File: src/rtl/alu_pkg.sv
// -----------------------------------------------------------------------------
// alu_pkg
// Shared types for alu_seq_core and its multiplier sub-module:
//   alu_op_e    - 3-bit opcode encoding seen on the request channel
//   alu_state_e - control FSM state (also exported on the debug port)
//   alu_flags_t - registered flag vector returned with each result
// No ports (package).
// -----------------------------------------------------------------------------
package alu_pkg;

    typedef enum logic [2:0] {
        ALU_ADD = 3'b000,
        ALU_SUB = 3'b001,
        ALU_AND = 3'b010,
        ALU_OR  = 3'b011,
        ALU_XOR = 3'b100,
        ALU_SHL = 3'b101,
        ALU_SHR = 3'b110,
        ALU_MUL = 3'b111
    } alu_op_e;

    typedef enum logic [1:0] {
        ST_IDLE = 2'd0,
        ST_MUL  = 2'd1,
        ST_DONE = 2'd2
    } alu_state_e;

    typedef struct packed {
        logic carry;
        logic ovf;
        logic zero;
        logic err;
    } alu_flags_t;

endpackage

File: src/rtl/alu_seq_core_if.sv
// -----------------------------------------------------------------------------
// alu_seq_core_if
// Request/response bundle of alu_seq_core.
//   Request  : in_valid, in_ready, op, a, b
//   Response : out_valid, out_ready, result, result_hi, carry, ovf, zero, err
// Modports:
//   master - the requester/consumer (drives the request, accepts the result)
//   slave  - the ALU core
//
// Handshake: a transfer happens on a rising clk edge where valid and ready are
// both 1. The producer keeps its payload stable while valid=1 and ready=0;
// ready may depend on state only, never combinationally on valid.
// -----------------------------------------------------------------------------
interface alu_seq_core_if #(
    parameter int WIDTH = 8
);
    logic             in_valid;
    logic             in_ready;
    logic [2:0]       op;
    logic [WIDTH-1:0] a;
    logic [WIDTH-1:0] b;
    logic             out_valid;
    logic             out_ready;
    logic [WIDTH-1:0] result;
    logic [WIDTH-1:0] result_hi;
    logic             carry;
    logic             ovf;
    logic             zero;
    logic             err;

    modport master (
        output in_valid, op, a, b, out_ready,
        input  in_ready, out_valid, result, result_hi, carry, ovf, zero, err
    );

    modport slave (
        input  in_valid, op, a, b, out_ready,
        output in_ready, out_valid, result, result_hi, carry, ovf, zero, err
    );
endinterface

File: src/rtl/alu_mul_iter.sv
// -----------------------------------------------------------------------------
// alu_mul_iter
// Iterative unsigned shift-add multiplier, one partial product per cycle,
// scanning the multiplier LSB first. Only instantiated when ALU_MUL_EN is set.
// Ports:
//   clk, rst_n  - clock, asynchronous active-low reset
//   start_i     - load operands, clear accumulator and counter
//   a_i, b_i    - multiplicand / multiplier, sampled on start_i
//   done_o      - one-cycle pulse: product_o holds the full product
//   product_o   - 2*WIDTH-bit product
// A start lands on edge 0; edges 1..WIDTH each add one partial product, so
// done_o is high in the cycle after edge WIDTH.
// -----------------------------------------------------------------------------
module alu_mul_iter #(
    parameter int WIDTH = 8,
    parameter int CNT_W = $clog2(WIDTH) + 1
) (
    input  logic                 clk,
    input  logic                 rst_n,
    input  logic                 start_i,
    input  logic [WIDTH-1:0]     a_i,
    input  logic [WIDTH-1:0]     b_i,
    output logic                 done_o,
    output logic [2*WIDTH-1:0]   product_o
);

    localparam logic [CNT_W-1:0] LAST = CNT_W'(WIDTH);

    logic [2*WIDTH-1:0] mcand_q, mcand_d;
    logic [WIDTH-1:0]   mplier_q, mplier_d;
    logic [2*WIDTH-1:0] acc_q, acc_d;
    logic [CNT_W-1:0]   cnt_q, cnt_d;
    logic               busy_q, busy_d;

    always_comb begin
        mcand_d  = mcand_q;
        mplier_d = mplier_q;
        acc_d    = acc_q;
        cnt_d    = cnt_q;
        busy_d   = busy_q;
        if (start_i) begin
            mcand_d  = {{WIDTH{1'b0}}, a_i};
            mplier_d = b_i;
            acc_d    = '0;
            cnt_d    = '0;
            busy_d   = 1'b1;
        end else if (busy_q) begin
            if (cnt_q != LAST) begin
                // Multiplicand is pre-shifted each step so bit i of b adds a<<i.
                acc_d    = acc_q + (mplier_q[0] ? mcand_q : '0);
                mcand_d  = mcand_q << 1;
                mplier_d = mplier_q >> 1;
                cnt_d    = cnt_q + 1'b1;
            end else begin
                // Product was presented for one cycle; go quiet.
                busy_d = 1'b0;
            end
        end
    end

    always_ff @(posedge clk or negedge rst_n) begin
        if (!rst_n) begin
            mcand_q  <= '0;
            mplier_q <= '0;
            acc_q    <= '0;
            cnt_q    <= '0;
            busy_q   <= 1'b0;
        end else begin
            mcand_q  <= mcand_d;
            mplier_q <= mplier_d;
            acc_q    <= acc_d;
            cnt_q    <= cnt_d;
            busy_q   <= busy_d;
        end
    end

    assign done_o    = busy_q && (cnt_q == LAST);
    assign product_o = acc_q;

endmodule

File: src/rtl/alu_seq_core.sv
// -----------------------------------------------------------------------------
// alu_seq_core
// Handshaked ALU: accepts one operation over the request channel, returns the
// registered result and flags over the response channel.
// Ports:
//   clk         - rising-edge clock
//   rst_n       - asynchronous active-low reset
//   bus         - alu_seq_core_if.slave (request/response channels)
//   dbg_state_o - current FSM state, for observation only
// Parameters:
//   WIDTH       - operand/result width (>= 2)
//   CNT_W       - derived counter width, do not override
// Build option:
//   ALU_MUL_EN  - when defined, op 111 runs the iterative multiplier
//                 (WIDTH+1 cycles). When undefined, op 111 completes in one
//                 cycle with result=result_hi=0, zero=1, err=1.
// FSM: IDLE (in_ready=1) -> [MUL] -> DONE (out_valid=1) -> IDLE on out_ready.
// -----------------------------------------------------------------------------
module alu_seq_core
    import alu_pkg::*;
#(
    parameter int WIDTH = 8,
    parameter int CNT_W = $clog2(WIDTH) + 1
) (
    input  logic         clk,
    input  logic         rst_n,
    alu_seq_core_if.slave bus,
    output alu_state_e   dbg_state_o
);

    alu_state_e       state_q, state_d;
    logic [WIDTH-1:0] result_q, result_d;
    logic [WIDTH-1:0] result_hi_q, result_hi_d;
    alu_flags_t       flags_q, flags_d;

    alu_op_e          op_w;
    logic [WIDTH:0]   sum_w;
    logic [WIDTH:0]   diff_w;
    logic [CNT_W-2:0] shamt_w;
    logic [WIDTH-1:0] alu_res_w;
    logic             alu_carry_w;
    logic             alu_ovf_w;
    logic             accept_w;

    assign op_w     = alu_op_e'(bus.op);
    assign accept_w = bus.in_valid && (state_q == ST_IDLE);

`ifdef ALU_MUL_EN
    logic               mul_start_w;
    logic               mul_done_w;
    logic [2*WIDTH-1:0] mul_product_w;

    assign mul_start_w = accept_w && (op_w == ALU_MUL);

    alu_mul_iter #(
        .WIDTH (WIDTH),
        .CNT_W (CNT_W)
    ) u_mul (
        .clk       (clk),
        .rst_n     (rst_n),
        .start_i   (mul_start_w),
        .a_i       (bus.a),
        .b_i       (bus.b),
        .done_o    (mul_done_w),
        .product_o (mul_product_w)
    );
`endif

    // Single-cycle datapath, evaluated on the live request operands.
    always_comb begin
        sum_w       = {1'b0, bus.a} + {1'b0, bus.b};
        diff_w      = {1'b0, bus.a} - {1'b0, bus.b};
        shamt_w     = bus.b[CNT_W-2:0];
        alu_res_w   = '0;
        alu_carry_w = 1'b0;
        alu_ovf_w   = 1'b0;
        case (op_w)
            ALU_ADD: begin
                alu_res_w   = sum_w[WIDTH-1:0];
                alu_carry_w = sum_w[WIDTH];
                alu_ovf_w   = (bus.a[WIDTH-1] == bus.b[WIDTH-1]) &&
                              (sum_w[WIDTH-1] != bus.a[WIDTH-1]);
            end
            ALU_SUB: begin
                alu_res_w   = diff_w[WIDTH-1:0];
                // The extra MSB of the difference is the unsigned borrow.
                alu_carry_w = diff_w[WIDTH];
                // Subtracting b is adding -b, whose sign is the inverse of b's.
                alu_ovf_w   = (bus.a[WIDTH-1] != bus.b[WIDTH-1]) &&
                              (diff_w[WIDTH-1] != bus.a[WIDTH-1]);
            end
            ALU_AND: alu_res_w = bus.a & bus.b;
            ALU_OR:  alu_res_w = bus.a | bus.b;
            ALU_XOR: alu_res_w = bus.a ^ bus.b;
            ALU_SHL: alu_res_w = bus.a << shamt_w;
            ALU_SHR: alu_res_w = bus.a >> shamt_w;
            default: ;
        endcase
    end

    // Next-state and output-register logic.
    always_comb begin
        state_d     = state_q;
        result_d    = result_q;
        result_hi_d = result_hi_q;
        flags_d     = flags_q;
        case (state_q)
            ST_IDLE: begin
                if (accept_w) begin
                    if (op_w == ALU_MUL) begin
`ifdef ALU_MUL_EN
                        state_d = ST_MUL;
`else
                        result_d      = '0;
                        result_hi_d   = '0;
                        flags_d.carry = 1'b0;
                        flags_d.ovf   = 1'b0;
                        flags_d.zero  = 1'b1;
                        flags_d.err   = 1'b1;
                        state_d       = ST_DONE;
`endif
                    end else begin
                        result_d      = alu_res_w;
                        result_hi_d   = '0;
                        flags_d.carry = alu_carry_w;
                        flags_d.ovf   = alu_ovf_w;
                        // zero reflects the value being registered.
                        flags_d.zero  = (alu_res_w == '0);
                        flags_d.err   = 1'b0;
                        state_d       = ST_DONE;
                    end
                end
            end
`ifdef ALU_MUL_EN
            ST_MUL: begin
                if (mul_done_w) begin
                    result_d      = mul_product_w[WIDTH-1:0];
                    result_hi_d   = mul_product_w[2*WIDTH-1:WIDTH];
                    flags_d.carry = 1'b0;
                    flags_d.ovf   = 1'b0;
                    flags_d.zero  = (mul_product_w == '0);
                    flags_d.err   = 1'b0;
                    state_d       = ST_DONE;
                end
            end
`endif
            ST_DONE: begin
                if (bus.out_ready) begin
                    state_d = ST_IDLE;
                end
            end
            default: state_d = ST_IDLE;
        endcase
    end

    always_ff @(posedge clk or negedge rst_n) begin
        if (!rst_n) begin
            state_q     <= ST_IDLE;
            result_q    <= '0;
            result_hi_q <= '0;
            flags_q     <= '0;
        end else begin
            state_q     <= state_d;
            result_q    <= result_d;
            result_hi_q <= result_hi_d;
            flags_q     <= flags_d;
        end
    end

    assign bus.in_ready  = (state_q == ST_IDLE);
    assign bus.out_valid = (state_q == ST_DONE);
    assign bus.result    = result_q;
    assign bus.result_hi = result_hi_q;
    assign bus.carry     = flags_q.carry;
    assign bus.ovf       = flags_q.ovf;
    assign bus.zero      = flags_q.zero;
    assign bus.err       = flags_q.err;
    assign dbg_state_o   = state_q;

endmodule
File: src/flat_wrapper.sv
// flat-port wrapper written by rule: the top's interface ports become plain ports
module alu_seq_core_flat import alu_pkg::*;
#(
    parameter int WIDTH = 8,
    parameter int CNT_W = $clog2(WIDTH) + 1
)
  (clk, rst_n, dbg_state_o, bus_in_valid, bus_op, bus_a, bus_b, bus_out_ready, bus_in_ready, bus_out_valid, bus_result, bus_result_hi, bus_carry, bus_ovf, bus_zero, bus_err);
  alu_seq_core_if #(.WIDTH(WIDTH)) bus_i ();
  input  logic clk;
  input  logic rst_n;
  output alu_state_e dbg_state_o;
  input wire logic [$bits(bus_i.in_valid)-1:0] bus_in_valid;
  input wire logic [$bits(bus_i.op)-1:0] bus_op;
  input wire logic [$bits(bus_i.a)-1:0] bus_a;
  input wire logic [$bits(bus_i.b)-1:0] bus_b;
  input wire logic [$bits(bus_i.out_ready)-1:0] bus_out_ready;
  output wire logic [$bits(bus_i.in_ready)-1:0] bus_in_ready;
  output wire logic [$bits(bus_i.out_valid)-1:0] bus_out_valid;
  output wire logic [$bits(bus_i.result)-1:0] bus_result;
  output wire logic [$bits(bus_i.result_hi)-1:0] bus_result_hi;
  output wire logic [$bits(bus_i.carry)-1:0] bus_carry;
  output wire logic [$bits(bus_i.ovf)-1:0] bus_ovf;
  output wire logic [$bits(bus_i.zero)-1:0] bus_zero;
  output wire logic [$bits(bus_i.err)-1:0] bus_err;
  assign bus_i.in_valid = bus_in_valid;
  assign bus_i.op = bus_op;
  assign bus_i.a = bus_a;
  assign bus_i.b = bus_b;
  assign bus_i.out_ready = bus_out_ready;
  assign bus_in_ready = bus_i.in_ready;
  assign bus_out_valid = bus_i.out_valid;
  assign bus_result = bus_i.result;
  assign bus_result_hi = bus_i.result_hi;
  assign bus_carry = bus_i.carry;
  assign bus_ovf = bus_i.ovf;
  assign bus_zero = bus_i.zero;
  assign bus_err = bus_i.err;
  alu_seq_core #(.WIDTH(WIDTH), .CNT_W(CNT_W)) u_core (.clk(clk), .rst_n(rst_n), .bus(bus_i), .dbg_state_o(dbg_state_o));
endmodule
File: config.mk
export PLATFORM = asap7
export DESIGN_NAME = alu_seq_core_flat
export DESIGN_NICKNAME = d
export VERILOG_FILES = /design/src/rtl/alu_pkg.sv /design/src/rtl/alu_seq_core_if.sv /design/src/rtl/alu_mul_iter.sv /design/src/rtl/alu_seq_core.sv /design/src/flat_wrapper.sv
export SDC_FILE = /design/constraint.sdc
export NUM_CORES = 1
export LEC_CHECK = 0
export ABC_AREA = 1
export BUFFER_PORTS_ARGS = -buffer_cell BUFx2_ASAP7_75t_R
export CORE_MARGIN = 1
export CORE_UTILIZATION = 36
export CORNER = BC
export CTS_CLUSTER_DIAMETER = 30
export CTS_CLUSTER_SIZE = 24
export DETAILED_ROUTE_END_ITERATION = 8
export GPL_ROUTABILITY_DRIVEN = 1
export PLACE_DENSITY = 0.56
export RECOVER_POWER = 50
export SYNTH_ARGS = -nofsm -noshare
export SYNTH_HDL_FRONTEND = slang
export SYNTH_SLANG_ARGS = --single-unit
File: constraint.sdc
# times in ps, capacitances in fF
create_clock -name clk -period 667 [get_ports clk]
set_input_delay 66.7 -clock clk [delete_from_list [all_inputs] [get_ports clk]]
set_output_delay 66.7 -clock clk [all_outputs]
set_load 10 [all_outputs]
## Word-level counts from Yosys, hierarchy flattened

Cells that the tools add are included.

| cells by class | value |
|---|---|
| $add $sub $neg | 2 |
| eq/ne operators | 14 |
| shifts and indexed selects | 2 |
| multiplexer cells | 8 |
| bitwise gates (word level) | 3 |
| reductions and logical operators | 8 |

Operators by type and width:

| kind | count |
|---|---|
| $pmux W8 S7 | 1 |
| $eq A3 B3 Y1 const B | 4 |
| $add A8 B8 Y9 | 1 |
| $sub A8 B8 Y9 | 1 |
| $and A8 B8 Y8 | 1 |
| $logic_not A8 Y1 | 1 |
| $mux W8 | 1 |
| $or A8 B8 Y8 | 1 |
| $shl A8 B3 Y8 | 1 |
| $shr A8 B3 Y8 | 1 |
| $xor A8 B8 Y8 | 1 |
| $eq A3 B2 Y1 const B | 2 |
| $mux W2 | 2 |
| $mux W4 | 1 |
| $pmux W1 S2 | 2 |
| $pmux W2 S2 | 1 |
| $reduce_and A2 Y1 | 2 |
| $eq A3 B1 Y1 const B | 1 |
| $logic_and A1 B1 Y1 | 3 |
| $logic_not A3 Y1 | 1 |
| $ne A1 B1 Y1 | 3 |
| $eq A2 B2 Y1 const B | 1 |
| $logic_not A2 Y1 | 1 |
| $ne A2 B1 Y1 const B | 1 |
| 2 further kinds | 2 |

| word-level totals | value |
|---|---|
| register bits | 14 |
| input port bits | 23 |
| output and inout bits | 24 |
| word-level logic and storage cells | 43 |

## Depth between registers and ports, before layout

Gate-level depths: netlist of run 1.

| depth | value |
|---|---|
| depth in word-level cells | 5 |
| gate-level depth with buffers | 14 |
| depth with buffers taken out | 13 |

## Least setup slack after synthesis of run 1

No wires, ideal clock.

| path | value |
|---|---|
| path kind | input to register |
| start | input port bus_b[0] |
| end | register u_core.flags_q (netlist bit u_core.bus.zero) |
| setup time | 15.0 ps |
| arrival | 273.7 ps |
| data required time | 652.0 ps |
| setup slack | 378.3 ps |
| stages on the path | 13 |
| path buffers | 1 |
| cells stage by stage | BUFx6f NAND2x2 INVx2 FAx1 FAx1 NAND2x1 AO21x1 NOR2x1 OAI21x1 AND2x2 OAI21x1 OR2x2 OAI21x1 |

| between the ends | value |
|---|---|
| cells in the longest elaborated chain, start to end | 4 |
| elaborated cells on any way between the ends | 10 |
| classes of those cells | 2 x add/sub; 2 x shift; 2 x mux; 3 x bitwise; 1 x reduce/logical |

RTL lines:

| element | RTL line | RTL |
|---|---|---|
| start: declaration | flat_wrapper.sv:15 | `input wire logic [$bits(bus_i.b)-1:0] bus_b;` |
| $sub A8 B8 Y9, or another cell as far along | alu_seq_core.sv:72 | `diff_w = {1'b0, bus.a} - {1'b0, bus.b};` |
| $pmux W8 S7 (*) | alu_seq_core.sv:77 | `case (op_w)` |
| $logic_not A8 Y1 (*) | alu_seq_core.sv:128 | `flags_d.zero = (alu_res_w == '0);` |
| $mux W4 (*) | alu_seq_core.sv:110 | `if (op_w == ALU_MUL) begin` |
| end signal: assignment | alu_seq_core.sv:166 | `flags_q <= flags_d;` |
| end: declaration | alu_seq_core.sv:34 | `alu_flags_t flags_q, flags_d;` |

Every way passes the cells marked *; elsewhere a longest branch is shown, timed or not.
A chain may end at the register's enable or synchronous reset.

## Worst setup path in the final report of run 1

Same ends and word-level chain as after synthesis.

==> flow_summary_export.csv, run 1 <==
group,metric,value,unit
global_routing,track_usage,0.0670,
routing,wl_per_cell,1.74,um
setup_path,crit_slowest_cell,"BUFx2",
setup_path,crit_required,683,ps
timing,rsz0062_at_grt,"false",
min_path,min_path_type,"in2async",
floorplanning,dieArea,155,um^2
global_routing,grt_pass1_wl,1320,um
place,dp_hpwl,716,um
timing,finalCritPeriodShare,0.471,
timing,maxSlewViolCount,0,
floorplanning,rows,38,
floorplanning,coreArea,107,um^2
setup_path,critPathLaunchType,"input port",
setup_path,crit_cells,13,
timing,hold_viol,0,
finish,diodes,0,
clocking,h-tree-depth,1,
clocking,cts_buffer_depth,2,
clocking,clkSlewWorstSetupHoldPaths,16,ps
floorplanning,ios,47,
setup_path,path_class,"in2reg",
clocking,post_cts_resized,0,
setup_path,cp_num_buf_inv,2,
power,power.leakage,24.0,nW
timing,setup_tns,0,ps
run_status,status,"finished, final reports clean",
clocking,cts_root_buffer,"BUFx2",
place,routabilityCongestion,0.574,
synthesis,synth_cell_types,43,
global_routing,grt_pass1_vias,2616,
routing,drc,0,
routing,viasPerCell,6.01,
synthesis,ys_ff_latch,13,
synthesis,ys_async_sr_fraction,1.00,
setup_path,r2r_start,"u_core.dbg_state_o[1]$_DFFE_PN0P_",
clocking,clk_latency,30,ps
setup_path,critical_path_peak_fanout,14,
synthesis,postSynthAreaPerCell,0.109,um^2
routing,vias,2835,
synthesis,yosys_warnings,1,
synthesis,yosys.area.top_type_share,0.125,
floorplanning,start_util,0.368,
finish,syn2layout_area_growth,8.19,%
timing,skew,1.86,ps
setup_path,cp-end-kind,"register",
setup_path,max_stage_delay,36,ps
clocking,ctsHoldBuffers,0,
job,max_cap_violations,0,
timing,fmax,3.18,GHz
global_routing,grt_max_degree,20,
finish,drive_above_1_share,0.273,
timing,finalSetupViolations,0,
setup_path,r2r_cells,9,
finish,fin_util,0.398,
synthesis,ys_seq_area_frac,0.125,
power,ir_worst_vdd,2.02,mV
clocking,postCtsSetupBuffers,0,
setup_path,crit_chain,"BUFx2, NAND2x2, INVx2, FAx1, FAx1, NAND2x1, AO21x1, NOR2x1, OAI21x1, AND2x2, OAI21x1, OR2x2, OAI21x1",
clocking,cts_buffers,3,
synthesis,yosys.area.top_type,"DFFASRHQNx1",
place,placed_cell_area,42.3,um^2
synthesis,syn_area,39.3,um^2
routing,first_iter_violations,25,
routing,wirelength,823,um
power,powerDensity,4030,nW/um^2
routing,dr.pass1.iters,3,
setup_path,r2r_slack,473,ps
synthesis,synth_area_leaders,"DFFASRHQNx1 13%, NOR2x1 9.8%, NAND2x1 9.3%",
synthesis,synth_flop_cell,"DFFASRHQNx1",
routing,ant_nets,0,
finish,design_area,42.6,um^2
floorplanning,die_x,12.5,um
timing,fin_crit,314,ps
clocking,clock_sinks,13,
floorplanning,die_h,12.5,um
timing,slew_headroom,0.731,
synthesis,synth_cells,360,
setup_path,critPathTopFamily,"simple AND/OR/NAND/NOR gates",
timing,worst_pin_slew,86.0,ps
setup_path,critPathArrivalTime,330,ps
place,numPortBuffers,37,
finish,nets,423,
clocking,cts_tree,"done",
setup_path,worst_r2r_endpoint,"u_core.bus.zero$_DFFE_PN0P_",
global_routing,grt_overflow,0,
setup_path,path_common_cell,"OAI21x1",
Yosys cell counts (2+ instances only):
library cell / n
XNOR2x2: 2
NAND2x1: 42
INVx8: 2
AOI22x1: 3
NOR2x1: 44
BUFx2: 12
OR2x2: 3
AND3x1: 9
FAx1: 3
BUFx6f: 8
DFFASRHQNx1: 13
AOI211x1: 2
NOR2x2: 8
INVx2: 9
AO21x1: 26
OAI21x1: 31
BUFx12f: 2
INVx1: 46
BUFx3: 2
OA21x2: 8
XOR2x2: 2
AND2x2: 11
AOI21x1: 31
NAND3x1: 11
AND2x4: 2
NAND2x2: 11
placed cells by master (no fill, tap or decap), types with 3 or more instances in the layout:
master | synthesis | layout
AND2x2 | 11 | 11
AND3x1 | 9 | 9
AO21x1 | 26 | 26
AOI21x1 | 31 | 31
AOI22x1 | 3 | 3
BUFx2 | 12 | 41
DFFASRHQNx1 | 13 | 13
FAx1 | 3 | 3
INVx1 | 46 | 46
INVx2 | 9 | 9
NAND2x1 | 42 | 42
NAND2x2 | 11 | 11
NAND3x1 | 11 | 11
NOR2x1 | 44 | 44
NOR2x2 | 8 | 8
OA21x2 | 8 | 8
OAI21x1 | 31 | 31
OR2x2 | 3 | 3
TIEHIx1 | 1 | 13
TIELOx1 | 1 | 9
sequential cells by signal, indices dropped and copies added, names as in the netlist:
name                flops
u_core.bus.err          1
u_core.bus.zero         1
u_core.bus.result       8
u_core.bus.ovf          1
u_core.dbg_state_o      1
u_core.bus.carry        1
cell families (layout without fill, tap and decap cells):
logic type | count (synthesis) | count (layout) | synth area share
and+or+nand+nor | 145 | 145 | 0.382
AOI/OAI and AO/OA | 105 | 105 | 0.295
buffers and inverters | 85 | 101 | 0.152
DFF | 13 | 13 | 0.125
xor gates and xnor gates | 6 | 6 | 0.0252
adders and majority gates | 4 | 4 | 0.0189
other | 2 | 22 | 0.00222
metrics by stage:
stage               instances  worst slack, ps  hold WS (ps)  total power [mW]
floorplan                 380              378          36.9             0.141
global placement          468              327          38.3             0.156
detailed placement        468              323          38.8             0.156
CTS                       472              354          37.3             0.173
global route              472              343          37.5             0.178
finish                    472              353          37.4             0.172
worst max-delay path by stage:
| stage | start | to |
|---|---|---|
| after floorplan | bus_b[0] | u_core.bus.zero$_DFFE_PN0P_ |
| after global placement | bus_b[0] | u_core.bus.zero$_DFFE_PN0P_ |
| after detailed placement | bus_b[0] | u_core.bus.zero$_DFFE_PN0P_ |
| after CTS | bus_b[0] | u_core.bus.zero$_DFFE_PN0P_ |
| after global routing | bus_b[0] | u_core.bus.zero$_DFFE_PN0P_ |
| final | bus_b[0] | u_core.bus.zero$_DFFE_PN0P_ |
power by group:
group          switching (mW)  internal, mW
Sequential            0.00359        0.0322
Clock                 0.00886       0.00796
Combinational          0.0824        0.0366
area by class of cell:
class / count / area (um^2)
Clock buffer: 4 / 0.292
Sequential cell: 13 / 4.93
Inverter: 60 / 3.11
Timing Repair Buffer: 37 / 2.70
Tap cell: 76 / 2.22
Multi-Input combinational cell: 260 / 28.4
Tie cell: 22 / 0.962
Fill cell: 616 / 64.4
metal layers:
metal,vias to the layer above,global-route usage,part of all wire,wire (um)
M1,1170,-,-,-
M2,1525,0.165,0.42,349
M3,121,0.133,0.47,390
M4,19,0.0132,0.080,66
M5,0,0.0136,0.021,17
M6,0,0,0,0
M7,-,0,0,0
No activity file was read; power rests on OpenSTA's default activity.
==> run 2: changes to the inputs <==
clock period = 290 ps   (was 667 ps; I/O delays follow)
==> run 2 against run 1 <==
  * Sequential share of layout area is 0.067 points lower
  * Global-route usage is 0.092 points higher
  * Via count is 0.46% higher
  * Non-clock buffer count is 3 higher
  * Sequential power is 130% higher
  * First-iteration DRC count is 32% higher
  * Critical path depth stayed put
  * Routed wire length is 0.85% higher
  * Power is 130% higher
==> flow_summary_export.csv, run 2 (synthesis gave the netlist of run 1 again) <==
group,metric,value,unit
global_routing,grt_pass1_wl,1360,um
setup_path,r2r_slack,93,ps
routing,m4_length,52,um
global_routing,top_usage_layer,"M2",
power,ir_worst_vdd,4.77,mV
setup_path,r2r_start,"u_core.dbg_state_o[1]$_DFFE_PN0P_",
global_routing,grt_pass1_vias,2687,
timing,maxSlewViolCount,0,
finish,final_cell_mix,"46 x INVx1, 44 x NOR2x1, 42 x NAND2x1, 42 x BUFx2",
timing,slew_headroom,0.741,
place,numPortBuffers,37,
timing,finalCritPeriodShare,0.817,
global_routing,grt_max_degree,18,
floorplanning,dieArea,155,um^2
floorplanning,die_x,12.5,um
setup_path,crit_chain,"BUFx2, NAND2x2, INVx2, FAx1, FAx1, NAND2x1, AO21x1, NOR2x1, OAI21x1, AND2x2, OAI21x1, OR2x2, OAI21x1",
setup_path,r2r_cells,9,
min_path,min_path_type,"in2reg",
clocking,post_cts_resized,0,
global_routing,gr-usage-m4,0.0124,
clocking,postCtsSetupBuffers,0,
timing,hold_ws,2.71,ps
min_path,hold_path_depth,2,
place,dp_hpwl,726,um
routing,wl_per_cell,1.75,um
floorplanning,rows,38,
timing,hold_viol,0,
clocking,h-tree-depth,1,
finish,final_common_cell,"INVx1",
min_path,hp-start,"bus_out_ready",
timing,fmax,4.22,GHz
clocking,cts_buffer_depth,2,
global_routing,track_usage,0.0679,
timing,worst_pin_slew,82.8,ps
run_status,status,"finished, final reports clean",
clocking,cts_buffers,3,
timing,rsz0062_at_grt,"false",
setup_path,path_class,"in2reg",
finish,diodes,0,
clocking,clkSlewWorstSetupHoldPaths,17,ps
place,post-place-cells,470,
setup_path,cp-end-kind,"register",
setup_path,critPathLaunchType,"input port",
clocking,cts_tree,"done",
finish,largest_reg_flops,8,
routing,drc,0,
setup_path,crit_slowest_cell,"FAx1",
place,routabilityCongestion,0.572,
floorplanning,coreArea,107,um^2
routing,vias,2848,
power,powerDensity,9270,nW/um^2
setup_path,max_stage_delay,31,ps
job,max_cap_violations,0,
setup_path,cp_num_buf_inv,2,
routing,wl_m2,354,um
global_routing,grt_overflow,0,
timing,finalSetupViolations,0,
setup_path,worst_r2r_endpoint,"u_core.bus.zero$_DFFE_PN0P_",
floorplanning,ios,47,
finish,fillers,574,
setup_path,critPathTopFamily,"simple AND/OR/NAND/NOR gates",
finish,drive_above_1_share,0.278,
floorplanning,die_h,12.5,um
setup_path,critical_path_peak_fanout,5,
routing,ant_nets,0,
global_routing,m2_usage,0.167,
timing,setup_tns,0,ps
finish,final_cells,475,
timing,fin_crit,237,ps
global_routing,global_route.usage.m3,0.138,
place,dp_slack,22.9,ps
setup_path,path_common_cell,"OAI21x1",
clocking,cts_root_buffer,"BUFx2",
clocking,clock_sinks,13,
timing,fin_ws,53.1,ps
clocking,clk_latency,30,ps
timing,skew,1.85,ps
power,power.leakage,24.2,nW
finish,syn2layout_area_growth,8.82,%
routing,dr_wl_m3,407,um
finish,nets,426,
setup_path,crit_required,306,ps
setup_path,critPathArrivalTime,253,ps
routing,first_iter_violations,33,
routing,viasPerCell,6.00,
routing,wirelength,830,um
floorplanning,start_util,0.368,
min_path,whs_endpoint,"u_core.dbg_state_o[1]$_DFFE_PN0P_",
routing,dr.pass1.iters,3,
==> run 2: cell count changes in the layout (fill, tap and decap cells not counted) <==
cell,before,now
BUFx2,41,42
BUFx3,0,2
==> run 2: worst max-delay path by stage <==
stage,slack (ps),from,depth (start not counted),endpoint
floorplan,39,bus_b[0],13,u_core.bus.zero$_DFFE_PN0P_
global placement,25,bus_b[0],13,u_core.bus.zero$_DFFE_PN0P_
detailed placement,23,bus_a[0],13,u_core.bus.zero$_DFFE_PN0P_
CTS,55,bus_a[0],13,u_core.bus.zero$_DFFE_PN0P_
global route,42,bus_a[0],13,u_core.bus.zero$_DFFE_PN0P_
finish,53,bus_a[0],13,u_core.bus.zero$_DFFE_PN0P_
==> run 2: stage by stage <==
step | total power, mW | area [um^2] | utilization
4_1_cts | 0.399 | 42.8 | 0.400
2_1_floorplan | 0.324 | 40.2 | -
3_5_place_dp | 0.360 | 42.4 | 0.397
3_3_place_gp | 0.359 | 42.4 | 0.397
6_report | 0.397 | 42.8 | 0.400
5_1_grt | 0.412 | 42.8 | 0.400
==> run 2: layout make-up <==
type / instances / area, um^2 / area share
multi-input cells: 260 / 28.4 / 0.662
flip-flops and latches: 13 / 4.93 / 0.115
inverters: 60 / 3.11 / 0.0725
repair buffers: 40 / 2.95 / 0.0688
well taps: 76 / 2.22 / 0.0518
tie cells: 22 / 0.962 / 0.0225
clock buffers: 4 / 0.292 / 0.00681
==> run 2: report_power, final <==
part	internal [mW]	total (mW)	switching [mW]
clock network	0.0183	0.0394	0.0211
registers	0.0741	0.0825	0.00840
logic	0.0848	0.275	0.190
total	0.177	0.397	0.220
==> run 2: what timing repair did <==
item	in CTS	in global routing
hold endpoints to repair	1	0
setup endpoints to repair	0	0
hold buffers	1	0
==> run 2: per-layer routing <==
metal  vias to the layer above  part of all wire
M1                        1176                 -
M5                           0             0.019
M7                           -                 0
M2                        1536              0.43
M6                           0                 0
M3                         118              0.49
M4                          18             0.063
==> run 3: changes to the inputs <==
ABC_AREA = 0   (was 1)
PLACE_DENSITY = 0.57   (was 0.56)
clock period = 230 ps   (was 290 ps; I/O delays follow)
==> run 3 against run 2 <==
  * The run now ends with negative setup slack unresolved
  * Area after synthesis down 2.3%
  * Synthesized cell count is 8.9% lower
  * Clock-buffer cell count unchanged
  * Die area decreased by 1.9%
  * Sequential cell count stayed put
  * First-iteration DRC count rose to 2.9 times the previous value
  * Worst setup slack worse by 55 ps
  * Critical endpoint unchanged
==> flow_summary_export.csv, run 3 <==
group,metric,value,unit
synthesis,synth_cell_types,46,
synthesis,yosysMostFrequentCell,"NAND2x1",
global_routing,grt_max_degree,25,
timing,finalCritPeriodShare,1.01,
setup_path,critPathLaunchType,"input port",
floorplanning,rows,37,
timing,fin_ws,-1.41,ps
synthesis,synth-adder-area-share,0.0535,
synthesis,synth_cells,328,
place,dp_slack,-37.7,ps
global_routing,grt_pass1_vias,3086,
clocking,clock_sinks,13,
setup_path,path_class,"in2reg",
routing,drc,0,
routing,ant_nets,0,
synthesis,ys_async_sr_fraction,1.00,
place,routabilityCongestion,0.577,
timing,setup_tns,-1.41,ps
setup_path,critPathArrivalTime,248,ps
timing,rsz0062_at_grt,"true",
run_status,status,"finished, violations left",
routing,wirelength,927,um
synthesis,synth_xor_area_frac,0.0588,
floorplanning,coreArea,102,um^2
timing,fmax,4.32,GHz
floorplanning,ios,47,
synthesis,synth-compound-area-share,0.391,
timing,skew,1.93,ps
setup_path,cp-end-kind,"register",
clocking,h-tree-depth,1,
finish,nets,421,
floorplanning,die_x,12.3,um
setup_path,critical_path_peak_fanout,3,
routing,viasPerCell,7.02,
synthesis,ys_ff_latch,13,
floorplanning,dieArea,152,um^2
synthesis,yosys_warnings,1,
power,powerDensity,12500,nW/um^2
finish,syn2layout_area_growth,18.3,%
synthesis,yosys.area.top_type,"DFFASRHQNx1",
synthesis,synthSimpleGateAreaFrac,0.221,
synthesis,synth_comb_area_leader,"compound AO/OA/AOI/OAI gates",
routing,dr.pass1.iters,4,
timing,maxSlewViolCount,0,
finish,final_cell_mix,"42 x BUFx3, 40 x BUFx2, 30 x NAND2x1",
job,max_cap_violations,0,
setup_path,crit_chain,"BUFx12f, NAND2x2, INVx2, FAx1, FAx1, OA22x2, AO221x1, NAND2x1, OA22x2, AND5x2, OA221x2, AO32x1",
global_routing,grt_pass1_wl,1510,um
floorplanning,die_h,12.3,um
power,ir_worst_vdd,5.05,mV
finish,fin_util,0.444,
finish,diodes,0,
finish,final_common_cell,"BUFx3",
timing,hold_ws,5.24,ps
timing,worst_pin_slew,59.7,ps
synthesis,synth_area_leaders,"DFFASRHQNx1 13%, OA21x2 7.4%, NAND2x1 7.1%",
synthesis,syn_area,38.4,um^2
routing,vias,3286,
finish,drive_above_1_share,0.503,
clocking,clk_latency,30,ps
synthesis,yosys.area.top_type_share,0.128,
timing,slew_headroom,0.813,
routing,wl_per_cell,1.98,um
run_status,violations,"negative setup slack",
synthesis,yosys-top-cells-count,"31 x NAND2x1, 28 x OA21x2, 26 x INVx1",
setup_path,max_stage_delay,28,ps
finish,largest_reg_flops,8,
min_path,min_path_type,"in2async",
synthesis,ys_seq_area_frac,0.128,
global_routing,track_usage,0.0749,
global_routing,grt_overflow,0,
clocking,cts_root_buffer,"BUFx2",
power,power,570,uW
timing,finalSetupViolations,1,
synthesis,synth_flop_cell,"DFFASRHQNx1",
clocking,clkSlewWorstSetupHoldPaths,17,ps
setup_path,r2r_cells,5,
clocking,cts_buffers,3,
clocking,cts_buffer_depth,2,
place,numPortBuffers,37,
power,power.leakage,26.7,nW
setup_path,crit_required,246,ps
clocking,cts_tree,"done",
synthesis,postSynthAreaPerCell,0.117,um^2
floorplanning,start_util,0.375,
setup_path,crit_slowest_cell,"FAx1",
routing,first_iter_violations,96,
place,dp_hpwl,754,um
timing,fin_crit,231,ps
timing,hold_viol,0,
-- run 3: changes by cell type after synthesis, sizes merged, moves of 7 or more --
| cell | before | now |
|---|---|---|
| INV | 60 | 33 |
| AOI21 | 31 | 7 |
| OR3 | 0 | 11 |
| NOR2 | 52 | 6 |
| AO21 | 27 | 17 |
| MAJ | 1 | 11 |
| OAI21 | 31 | 7 |
| OA21 | 8 | 28 |
| OA211 | 1 | 20 |
| AO32 | 0 | 7 |
| NAND2 | 53 | 32 |
| NAND3 | 12 | 1 |
| BUF | 25 | 41 |
-- run 3: worst paths after layout --
check / startpoint / endpoint / slack, ps
max in group asynchronous: rst_n / u_core.bus.result[6]$_DFFE_PN0P_ / 214
setup reg to reg: u_core.dbg_state_o[1]$_DFFE_PN0P_ / u_core.bus.zero$_DFFE_PN0P_ / 70
hold reg to reg: u_core.bus.ovf$_DFFE_PN0P_ / u_core.bus.ovf$_DFFE_PN0P_ / 39
setup / recovery: bus_a[0] / u_core.bus.zero$_DFFE_PN0P_ / -1
hold / removal: rst_n / u_core.dbg_state_o[1]$_DFFE_PN0P_ / 5
min in group clk: bus_out_ready / u_core.dbg_state_o[1]$_DFFE_PN0P_ / 5
-- run 3: kinds of logic (layout without fill, tap and decap cells) --
| family | count (synthesis) | in the layout |
|---|---|---|
| other cells | 2 | 22 |
| xor+xnor | 14 | 14 |
| compound gates | 120 | 120 |
| buf+inv | 74 | 120 |
| fa+ha+maj | 14 | 14 |
| simple gates | 91 | 91 |
| flops | 13 | 13 |
-- run 3: layout make-up --
| class | instances | area, um^2 |
|---|---|---|
| fillers | 590 | 57.0 |
| inverters | 33 | 1.62 |
| well taps | 74 | 2.16 |
| multi-input cells | 239 | 28.3 |
| tie cells | 22 | 0.962 |
| flip-flops and latches | 13 | 4.93 |
| repair buffers | 83 | 7.26 |
| clock buffers | 4 | 0.292 |
-- run 3: where the power goes --
part / switching (mW) / leakage [nW] / internal [mW]
logic: 0.240 / 25.0 / 0.168
clock network: 0.0261 / 0.174 / 0.0231
registers: 0.0110 / 1.52 / 0.102
total: 0.277 / 26.7 / 0.293
-- run 3: per-stage QoR --
step                      instance area, um^2  cells
after global placement                   44.3    458
after floorplan                          40.1    348
final                                    45.5    468
after CTS                                45.2    466
after detailed placement                 44.3    458
after global routing                     45.5    468
-- run 3: critical path: cells and delay by family --
kind,cells,cell delay (ps)
AOI/OAI and AO/OA,5,105
buffers and inverters,2,17
and+or+nand+nor,3,45
adders and majority gates,2,55
-- run 3: metal layers --
| layer | track usage | routed length (um) |
|---|---|---|
| M4 | 0.0143 | 83 |
| M6 | 0 | 0 |
| M7 | 0 | 0 |
| M2 | 0.195 | 394 |
| M3 | 0.144 | 434 |
| M5 | 0.0107 | 15 |
-- run 3: what timing repair did --
| item | CTS | global route |
|---|---|---|
| gates cloned | 0 | 0 |
| endpoints found under the hold margin | 13 | 0 |
| gates resized for setup | 7 | 1 |
| pin swaps | 8 | 8 |
| setup endpoints to repair | 1 | 2 |
| hold buffers | 1 | 0 |
| setup buffers | 3 | 2 |
